[src/rtl/mandel_scheduler.sv]
// rtl/mandel_scheduler.sv - Mandelbrot frame scheduler feeding a fixed-latency z^2+c core
// Optional per-frame in-set counter output enabled by MANDEL_SCHED_STATS_EN.
module mandel_scheduler #(
  parameter int DATA_WIDTH  = 8,
  parameter int ADDR_WIDTH  = 9,
  parameter int COORD_WIDTH = 16,
  parameter int H_RES       = 32,
  parameter int V_RES       = 16,
  parameter int CORE_LAT    = 4
) (
  input  logic                   clk,
  input  logic                   rst_n,
  input  logic                   start,
  input  logic [DATA_WIDTH-1:0]  max_iter,
  input  logic [COORD_WIDTH-1:0] re_start,
  input  logic [COORD_WIDTH-1:0] im_start,
  input  logic [COORD_WIDTH-1:0] re_step,
  input  logic [COORD_WIDTH-1:0] im_step,
  output logic                   busy,
  output logic                   done,
  output logic                   core_in_valid,
  output logic [COORD_WIDTH-1:0] core_z_re,
  output logic [COORD_WIDTH-1:0] core_z_im,
  output logic [COORD_WIDTH-1:0] core_c_re,
  output logic [COORD_WIDTH-1:0] core_c_im,
  input  logic                   core_out_valid,
  input  logic [COORD_WIDTH-1:0] core_z_re_o,
  input  logic [COORD_WIDTH-1:0] core_z_im_o,
  input  logic                   core_escaped,
  output logic                   wr_en,
  output logic [ADDR_WIDTH-1:0]  wr_addr,
  output logic [DATA_WIDTH-1:0]  wr_data
`ifdef MANDEL_SCHED_STATS_EN
  ,
  output logic [ADDR_WIDTH:0]    in_set_count
`endif
);

  localparam logic [1:0] S_IDLE  = 2'd0;
  localparam logic [1:0] S_RUN   = 2'd1;
  localparam logic [1:0] S_DRAIN = 2'd2;
  localparam logic [1:0] S_DONE  = 2'd3;

  localparam int X_W = (H_RES > 1) ? $clog2(H_RES) : 1;
  localparam int Y_W = (V_RES > 1) ? $clog2(V_RES) : 1;
  localparam logic [X_W-1:0] X_LAST = X_W'(H_RES - 1);
  localparam logic [Y_W-1:0] Y_LAST = Y_W'(V_RES - 1);

  logic [1:0]             state_q, state_d;
  logic [DATA_WIDTH-1:0]  max_iter_q, max_iter_d;
  logic [COORD_WIDTH-1:0] re_start_q, re_start_d;
  logic [COORD_WIDTH-1:0] re_step_q, re_step_d;
  logic [COORD_WIDTH-1:0] im_step_q, im_step_d;
  logic [X_W-1:0]         x_q, x_d;
  logic [Y_W-1:0]         y_q, y_d;
  logic [ADDR_WIDTH-1:0]  pix_addr_q, pix_addr_d;
  logic [COORD_WIDTH-1:0] re_acc_q, re_acc_d;
  logic [COORD_WIDTH-1:0] im_acc_q, im_acc_d;

  // Issue register: drives the core operands directly
  logic                   iss_valid_q, iss_valid_d;
  logic [COORD_WIDTH-1:0] iss_z_re_q, iss_z_re_d;
  logic [COORD_WIDTH-1:0] iss_z_im_q, iss_z_im_d;
  logic [COORD_WIDTH-1:0] iss_c_re_q, iss_c_re_d;
  logic [COORD_WIDTH-1:0] iss_c_im_q, iss_c_im_d;
  logic [DATA_WIDTH-1:0]  iss_iter_q, iss_iter_d;
  logic [ADDR_WIDTH-1:0]  iss_addr_q, iss_addr_d;

  logic [CORE_LAT-1:0]                  sb_valid_q, sb_valid_d;
  logic [CORE_LAT-1:0][COORD_WIDTH-1:0] sb_c_re_q, sb_c_re_d;
  logic [CORE_LAT-1:0][COORD_WIDTH-1:0] sb_c_im_q, sb_c_im_d;
  logic [CORE_LAT-1:0][DATA_WIDTH-1:0]  sb_iter_q, sb_iter_d;
  logic [CORE_LAT-1:0][ADDR_WIDTH-1:0]  sb_addr_q, sb_addr_d;

  logic                   wr_en_q, wr_en_d;
  logic [ADDR_WIDTH-1:0]  wr_addr_q, wr_addr_d;
  logic [DATA_WIDTH-1:0]  wr_data_q, wr_data_d;

  logic                   start_acc;
  logic                   ret_valid;
  logic [DATA_WIDTH:0]    iter_next;
  logic                   retire;
  logic                   recirc;
  logic                   inject;
  logic                   last_pix;
  logic                   any_valid;

  always_comb begin
    state_d     = state_q;
    max_iter_d  = max_iter_q;
    re_start_d  = re_start_q;
    re_step_d   = re_step_q;
    im_step_d   = im_step_q;
    x_d         = x_q;
    y_d         = y_q;
    pix_addr_d  = pix_addr_q;
    re_acc_d    = re_acc_q;
    im_acc_d    = im_acc_q;
    iss_valid_d = 1'b0;
    iss_z_re_d  = iss_z_re_q;
    iss_z_im_d  = iss_z_im_q;
    iss_c_re_d  = iss_c_re_q;
    iss_c_im_d  = iss_c_im_q;
    iss_iter_d  = iss_iter_q;
    iss_addr_d  = iss_addr_q;
    wr_en_d     = 1'b0;
    wr_addr_d   = wr_addr_q;
    wr_data_d   = wr_data_q;

    start_acc = (state_q == S_IDLE) && start;
    ret_valid = sb_valid_q[CORE_LAT-1] && core_out_valid;
    iter_next = {1'b0, sb_iter_q[CORE_LAT-1]} + (DATA_WIDTH+1)'(1);
    retire    = ret_valid && (core_escaped || (iter_next == {1'b0, max_iter_q}));
    recirc    = ret_valid && !retire;
    inject    = (state_q == S_RUN) && !recirc;
    last_pix  = (x_q == X_LAST) && (y_q == Y_LAST);

    sb_valid_d[0] = iss_valid_q;
    sb_c_re_d[0]  = iss_c_re_q;
    sb_c_im_d[0]  = iss_c_im_q;
    sb_iter_d[0]  = iss_iter_q;
    sb_addr_d[0]  = iss_addr_q;
    for (int k = 1; k < CORE_LAT; k++) begin
      sb_valid_d[k] = sb_valid_q[k-1];
      sb_c_re_d[k]  = sb_c_re_q[k-1];
      sb_c_im_d[k]  = sb_c_im_q[k-1];
      sb_iter_d[k]  = sb_iter_q[k-1];
      sb_addr_d[k]  = sb_addr_q[k-1];
    end

    any_valid = iss_valid_q;
    for (int k = 0; k < CORE_LAT; k++) begin
      any_valid = any_valid | sb_valid_q[k];
    end

    if (retire) begin
      wr_en_d   = 1'b1;
      wr_addr_d = sb_addr_q[CORE_LAT-1];
      wr_data_d = core_escaped ? sb_iter_q[CORE_LAT-1] : max_iter_q;
    end

    // Returning points own the issue slot; fresh pixels only fill freed slots
    if (recirc) begin
      iss_valid_d = 1'b1;
      iss_z_re_d  = core_z_re_o;
      iss_z_im_d  = core_z_im_o;
      iss_c_re_d  = sb_c_re_q[CORE_LAT-1];
      iss_c_im_d  = sb_c_im_q[CORE_LAT-1];
      iss_iter_d  = iter_next[DATA_WIDTH-1:0];
      iss_addr_d  = sb_addr_q[CORE_LAT-1];
    end else if (inject) begin
      iss_valid_d = 1'b1;
      iss_z_re_d  = '0;
      iss_z_im_d  = '0;
      iss_c_re_d  = re_acc_q;
      iss_c_im_d  = im_acc_q;
      iss_iter_d  = '0;
      iss_addr_d  = pix_addr_q;
    end

    if (inject) begin
      pix_addr_d = pix_addr_q + ADDR_WIDTH'(1);
      if (x_q == X_LAST) begin
        x_d      = '0;
        re_acc_d = re_start_q;
        y_d      = y_q + Y_W'(1);
        im_acc_d = im_acc_q + im_step_q;
      end else begin
        x_d      = x_q + X_W'(1);
        re_acc_d = re_acc_q + re_step_q;
      end
    end

    case (state_q)
      S_IDLE: begin
        if (start_acc) begin
          max_iter_d = (max_iter == '0) ? DATA_WIDTH'(1) : max_iter;
          re_start_d = re_start;
          re_step_d  = re_step;
          im_step_d  = im_step;
          x_d        = '0;
          y_d        = '0;
          pix_addr_d = '0;
          re_acc_d   = re_start;
          im_acc_d   = im_start;
          state_d    = S_RUN;
        end
      end
      S_RUN: begin
        if (inject && last_pix) state_d = S_DRAIN;
      end
      S_DRAIN: begin
        if (!any_valid && !wr_en_q) state_d = S_DONE;
      end
      S_DONE:  state_d = S_IDLE;
      default: state_d = S_IDLE;
    endcase
  end

  always_ff @(posedge clk or negedge rst_n) begin
    if (!rst_n) begin
      state_q     <= S_IDLE;
      max_iter_q  <= '0;
      re_start_q  <= '0;
      re_step_q   <= '0;
      im_step_q   <= '0;
      x_q         <= '0;
      y_q         <= '0;
      pix_addr_q  <= '0;
      re_acc_q    <= '0;
      im_acc_q    <= '0;
      iss_valid_q <= 1'b0;
      iss_z_re_q  <= '0;
      iss_z_im_q  <= '0;
      iss_c_re_q  <= '0;
      iss_c_im_q  <= '0;
      iss_iter_q  <= '0;
      iss_addr_q  <= '0;
      sb_valid_q  <= '0;
      sb_c_re_q   <= '0;
      sb_c_im_q   <= '0;
      sb_iter_q   <= '0;
      sb_addr_q   <= '0;
      wr_en_q     <= 1'b0;
      wr_addr_q   <= '0;
      wr_data_q   <= '0;
    end else begin
      state_q     <= state_d;
      max_iter_q  <= max_iter_d;
      re_start_q  <= re_start_d;
      re_step_q   <= re_step_d;
      im_step_q   <= im_step_d;
      x_q         <= x_d;
      y_q         <= y_d;
      pix_addr_q  <= pix_addr_d;
      re_acc_q    <= re_acc_d;
      im_acc_q    <= im_acc_d;
      iss_valid_q <= iss_valid_d;
      iss_z_re_q  <= iss_z_re_d;
      iss_z_im_q  <= iss_z_im_d;
      iss_c_re_q  <= iss_c_re_d;
      iss_c_im_q  <= iss_c_im_d;
      iss_iter_q  <= iss_iter_d;
      iss_addr_q  <= iss_addr_d;
      sb_valid_q  <= sb_valid_d;
      sb_c_re_q   <= sb_c_re_d;
      sb_c_im_q   <= sb_c_im_d;
      sb_iter_q   <= sb_iter_d;
      sb_addr_q   <= sb_addr_d;
      wr_en_q     <= wr_en_d;
      wr_addr_q   <= wr_addr_d;
      wr_data_q   <= wr_data_d;
    end
  end

`ifdef MANDEL_SCHED_STATS_EN
  logic [ADDR_WIDTH:0] in_set_count_q, in_set_count_d;

  always_comb begin
    in_set_count_d = in_set_count_q;
    if (start_acc) begin
      in_set_count_d = '0;
    end else if (retire && (wr_data_d == max_iter_q)) begin
      in_set_count_d = in_set_count_q + (ADDR_WIDTH+1)'(1);
    end
  end

  always_ff @(posedge clk or negedge rst_n) begin
    if (!rst_n) begin
      in_set_count_q <= '0;
    end else begin
      in_set_count_q <= in_set_count_d;
    end
  end

  assign in_set_count = in_set_count_q;
`endif

  assign busy          = (state_q == S_RUN) || (state_q == S_DRAIN);
  assign done          = (state_q == S_DONE);
  assign core_in_valid = iss_valid_q;
  assign core_z_re     = iss_z_re_q;
  assign core_z_im     = iss_z_im_q;
  assign core_c_re     = iss_c_re_q;
  assign core_c_im     = iss_c_im_q;
  assign wr_en         = wr_en_q;
  assign wr_addr       = wr_addr_q;
  assign wr_data       = wr_data_q;

endmodule

[config.mk]
export PLATFORM = asap7
export DESIGN_NAME = mandel_scheduler
export DESIGN_NICKNAME = d
export VERILOG_FILES = /design/src/rtl/mandel_scheduler.sv
export SDC_FILE = /design/constraint.sdc
export NUM_CORES = 1
export LEC_CHECK = 0
export BUFFER_PORTS_ARGS = -buffer_cell BUFx3_ASAP7_75t_R
export CORE_UTILIZATION = 55
export CORNER = BC
export DETAILED_ROUTE_END_ITERATION = 7
export PLACE_DENSITY_LB_ADDON = 0.05
export RECOVER_POWER = 25
export SLEW_MARGIN = 10
export SYNTH_ARGS = -nofsm -noshare
export SYNTH_HDL_FRONTEND = slang
export SYNTH_SLANG_ARGS = --single-unit
[constraint.sdc]
# times in ps, capacitances in fF
create_clock -name clk -period 720 [get_ports clk]
set_clock_uncertainty 15 [all_clocks]
set_input_delay 72 -clock clk [delete_from_list [all_inputs] [get_ports clk]]
set_output_delay 72 -clock clk [all_outputs]
set_load 5 [all_outputs]
# After elaboration in Yosys (flattened, before gate mapping)
# Cells that the tools add are included.
# Widths: inputs -> output; s select.
[word_totals]
reg_bits = 408
in_bits = 109
out_inout_bits = 85
word_cells = 114
[op_classes]
add_sub_neg = 6
eq_ne = 9
n_mux = 39
bitwise = 4
n_reduce_logical = 19
[op_table]
columns = ["op", "count"]
rows = [
  ["$mux 16", 15],
  ["$mux 9", 5],
  ["$add 16x16->16", 2],
  ["$mux 8", 4],
  ["$mux 5", 4],
  ["$mux 4", 4],
  ["$add 8x1->9 const B", 1],
  ["$add 9x1->9 const B", 1],
  ["$eq 9x8->1", 1],
  ["$logic_and 1x1->1", 8],
  ["$logic_not 8->1", 1],
  ["$pmux 2 s4", 1],
  ["$mux 2", 3],
  ["$add 5x1->5 const B", 1],
  ["$eq 5x5->1 const B", 1],
  ["$add 4x1->4 const B", 1],
  ["$eq 2x2->1 const B", 2],
  ["$eq 4x4->1 const B", 1],
  ["$logic_not 1->1", 4],
  ["$ne 2x2->1 const B", 2],
  ["$or 1x1->1", 4],
  ["$mux 1", 3],
  ["$reduce_and 3->1", 1],
  ["$eq 2x1->1 const B", 1],
  ["other kinds (5)", 6],
]

# Depth between registers and ports, before layout
[logic_depth]
word_depth = 11
mapped_depth = 11
depth_no_buf = 11

# Worst setup path before layout
# Ideal clock, no wire load.
[synth_path]
path_type = "reg-to-reg"
startpoint = "register sb_iter_q[24] (netlist bit)"
endpoint = "register pix_addr_q[6]"
setup_ps = 14.6
arrival_time_ps = 311.1
setup_slack_ps = 379.3
stages_incl_launch_ff = 11
synth_period_minus_slack_ps = 340.7
cell_sequence = "DFFASRHQNx1 BUFx6f OR5x1 OR3x1 XOR2x2 XNOR2x1 OA31x2 OR5x1 OR4x1 XOR2x2 AND2x2"
[synth_between]
elab_chain_cells = 11
[synth_lines]
columns = ["element", "line", "source"]
rows = [
  ["start: declaration", "72", "logic [CORE_LAT-1:0][DATA_WIDTH-1:0] sb_iter_q, sb_iter_d;"],
  ["start signal: assignment", "248", "sb_iter_q <= sb_iter_d;"],
  ["$add 8x1->9 *", "112", "iter_next = {1'b0, sb_iter_q[CORE_LAT-1]} + (DATA_WIDTH+1)'(1);"],
  ["$eq 9x8->1 *", "113", "retire = ret_valid && (core_escaped || (iter_next == {1'b0, max_iter_q}));"],
  ["$logic_or 1x1->1 *", "113", ""],
  ["$logic_and 1x1->1 *", "113", ""],
  ["$logic_not 1->1 *", "114", "recirc = ret_valid && !retire;"],
  ["$logic_and 1x1->1 *", "114", ""],
  ["$logic_not 1->1 *", "115", "inject = (state_q == S_RUN) && !recirc;"],
  ["$logic_and 1x1->1 *", "115", ""],
  ["$mux 9 *", "161", "if (inject) begin"],
  ["$mux 9", "176", "if (start_acc) begin"],
  ["$mux 9 *", "174", "case (state_q)"],
  ["named net pix_addr_d[6]", "56", "logic [ADDR_WIDTH-1:0] pix_addr_q, pix_addr_d;"],
  ["end signal: assignment", "235", "pix_addr_q <= pix_addr_d;"],
  ["end: declaration", "56", ""],
]
# Mark *: on every way through the listed nets, which the timed path passes. The rest lies on a longest branch.
# A chain may end at the register's enable or synchronous reset.

# Worst setup path after layout
[layout_path]
startpoint = "register state_q[0]"
endpoint = "register im_acc_q[1]"
[layout_between]
elab_chain_cells = 5
[layout_lines]
columns = ["element", "line", "source"]
rows = [
  ["start: declaration", "49", "logic [1:0] state_q, state_d;"],
  ["start signal: assignment", "228", "state_q <= state_d;"],
  ["$eq 2x1->1", "115", ""],
  ["$logic_and 1x1->1", "115", ""],
  ["$mux 16", "161", ""],
  ["$mux 16", "176", ""],
  ["$mux 16 *", "174", ""],
  ["end signal: assignment", "237", "im_acc_q <= im_acc_d;"],
  ["end: declaration", "58", "logic [COORD_WIDTH-1:0] im_acc_q, im_acc_d;"],
]
# Every way passes the cells marked *; elsewhere a longest branch is shown, timed or not.

==> flow_summary.toml <==
[die]
num_rows = 79
coreArea_um2 = 461
start_util_pct = 56.1
dieArea_um2 = 561
die_y_um = 23.7
die_x_um = 23.7
pin_count = 194

[grt]
grt_pass1_vias = 15100
track_usage_pct = 10.5
grt_pass1_wl_mm = 7.75
grt_overflow_total = 0
grt_max_degree = 147

[power]
power_mw = 4.08
power_frac_clock_pct = 15.0
vdd_drop_max_uv = 5580
p_switching_mw = 1.43
p_comb_share_pct = 44.7
p_int_mw = 2.65
powerDensity_nw_per_um2 = 13400
power_leakage_nw = 135
sw_frac_of_total_pct = 35.0
seq_power_share_pct = 40.3

[sta]
hold_ws_ps = 7.08
tns_ps = 0
worst_pin_slew_ps = 532
min_period_ps = 465
final.period_utilization_pct = 64.5
clock.fmax_mhz = 2150
setup_viol = 0
slew_headroom_pct = -66.2
hold_viol_final = 0
drv_slew = 147
rsz0062_at_grt = "no"
fin_ws_ps = 255

[setup_path]
max_stage_delay_ps = 116
cp_slowest_cell = "NAND2x2"
critPathKind = "reg -> reg"
critPathMostFrequentCell = "NAND2x2"
required_ps = 769
cp_max_fo = 75
cp-start-kind = "flip-flop"
crit_arrival_ps = 514
worstPathCellList = "INVx1 -> NAND2x2 -> OR3x1 -> NAND2x2 -> OAI22x1 -> AO21x1"
crit_path_end_kind = "flip-flop"

[drt]
routed-wl-m4_um = 431
wl_m3_mm = 2.43
post_drt_wl_per_cell_um = 2.04
ant_nets = 0
drt-initial-drc-count = 646
avgViaCountPerCell = 6.83
drc = 0
wl_m2_mm = 1.85
num_vias = 16400
first_pass_iters = 4
drt-total-wl_mm = 4.91

[placed_design]
place.gp.congestion = 0.546
dp.cells = 2276
place_area_um2 = 290
hpwl_mm = 3.31
place_ws_ps = 262
port_buffers = 193

[synth]
synth_area_um2 = 258
ys_seq_area_share_pct = 59.8
postSynthAreaPerCell_um2 = 0.159
synth_warnings = 1
synth-seq-cells = 408
synth_top_flop_cell = "DFFASRHQNx1"
synthCells = 1625
synth_area_leaders = "DFFASRHQNx1 60%, AO21x1 6.8%, INVx1 5.8%"
synth.top_cell.area_share_pct = 59.8
synth_common_cells = "408 x DFFASRHQNx1, 341 x INVx1, 201 x AO21x1, 109 x BUFx2"
yosysTopAreaCell = "DFFASRHQNx1"
synth_cell_types = 41
post-synth-top-count-cell = "DFFASRHQNx1"
synthArstFlopShare_pct = 100

[cts]
numClockSinks = 408
cts.path.max_buffers = 3
cts_tree = "done"
path_clk_slew_ps = 17
ctsResizeCount = 0
clock_latency_ps = 71
cts-buffers-inserted = 22
h-tree-depth = 1
root_buffer = "BUFx8"

[layout]
area_growth_pct = 18.1
diodes = 0
drive_above_1_share_pct = 26.0
fin_util_pct = 66.2
final_cells = 2402
final_nets = 2340
finalInstanceArea_um2 = 305

[status]
status = "finished with violations"
violations = "capacitance limit, slew limit"

[worst_hold_path]
worstHoldPathType = "in -> reg"

[run]
max_cap_violations = 1
==> final cells by class <==
class	count	area, um^2
Multi-Input combinational cell	762	80.6
Inverter	341	14.9
Fill cell	2451	156
Timing Repair Buffer	286	23.9
Tie cell	408	17.8
Sequential cell	408	155
Clock buffer	32	8.06
Clock inverter	7	0.700
Tap cell	158	4.61
==> placed cells by master (no fill, tap or decap), types with 18 or more instances in the layout <==
| cell | n |
|---|---|
| DFFASRHQNx1 | 408 |
| OA21x2 | 36 |
| NOR2x1 | 63 |
| AO21x1 | 201 |
| NAND2x1 | 62 |
| AND3x1 | 62 |
| OR3x1 | 20 |
| AND2x2 | 41 |
| XNOR2x2 | 32 |
| INVx1 | 341 |
| BUFx3 | 196 |
| BUFx16f | 20 |
| OA211x2 | 59 |
| BUFx2 | 93 |
| TIEHIx1 | 408 |
| AO221x1 | 18 |
| XOR2x2 | 40 |
==> worst max-delay path: cells and delay by family (launching register included) <==
kind	cells	cell delay (ps)
buffers and inverters	1	96
DFF	1	56
and+or+nand+nor	3	246
AOI/OAI and AO/OA	2	35
==> per-layer routing <==
layer  vias to the layer above  share of wire [%]  global-route usage [%]
M5                           0                3.9                    2.38
M3                         929                 50                    21.3
M4                         173                8.8                    1.90
M6                           0                  0                       0
M1                        5920                  -                       -
M2                        9375                 38                    26.3
M7                           -                  0                       0
==> kinds of logic (layout without fill, tap and decap cells) <==
group	after synthesis	in the layout	share of synthesized area [%]
buffers and inverters	454	666	9.05
flip-flops	408	408	59.8
AO/OA/AOI/OAI	377	377	15.4
AND/OR/NAND/NOR	293	293	10.2
XOR/XNOR	73	73	4.53
adder cells (fa/ha/maj)	19	19	1.02
other	1	408	0.0169
==> power by group through the flow <==
stage | registers, mW | logic (mW) | clock network, mW
final | 1.64 | 1.82 | 0.613
after global routing | 1.66 | 1.90 | 0.643
after CTS | 1.64 | 1.82 | 0.621
after detailed placement | 1.66 | 1.81 | 0
after global placement | 1.65 | 1.79 | 0
after floorplan | 1.58 | 1.62 | 0
==> flip-flops by register name, summed over array words and instances (netlist names), 9 cells and up <==
signal	flops
sb_c_re_q	16
re_acc_q	16
sb_addr_d	27
iss_addr_q	9
sb_iter_d	24
sb_c_re_d	48
re_step_q	16
core_c_re	16
sb_addr_q	9
im_step_q	16
re_start_q	16
sb_c_im_q	16
core_z_re	16
pix_addr_q	9
wr_addr	9
core_z_im	16
sb_c_im_d	48
im_acc_q	16
core_c_im	16
==> path summary, 6_finish.rpt <==
kind	start	to	slack, ps	depth (start not counted)
max	state_q[0]$_DFFE_PN0P_	im_acc_q[1]$_DFF_PN0_	255	6
min reg2reg	sb_c_re_d[31]$_DFF_PN0_	sb_c_re_d[47]$_DFF_PN0_	9	1
max in group asynchronous	rst_n	wr_data[1]$_DFFE_PN0P_	362	2
min	re_step[12]	re_step_q[12]$_DFFE_PN0P_	7	3
max reg2reg	state_q[0]$_DFFE_PN0P_	im_acc_q[1]$_DFF_PN0_	255	6
min in group asynchronous	rst_n	sb_c_re_d[34]$_DFF_PN0_	65	1
==> repair_timing <==
action / 4_1_cts / 5_1_grt
hold endpoints to repair: 90 / 3
setup buffers: 0 / 0
hold buffers: 84 / 3
Power figures use the tool's default switching activity.
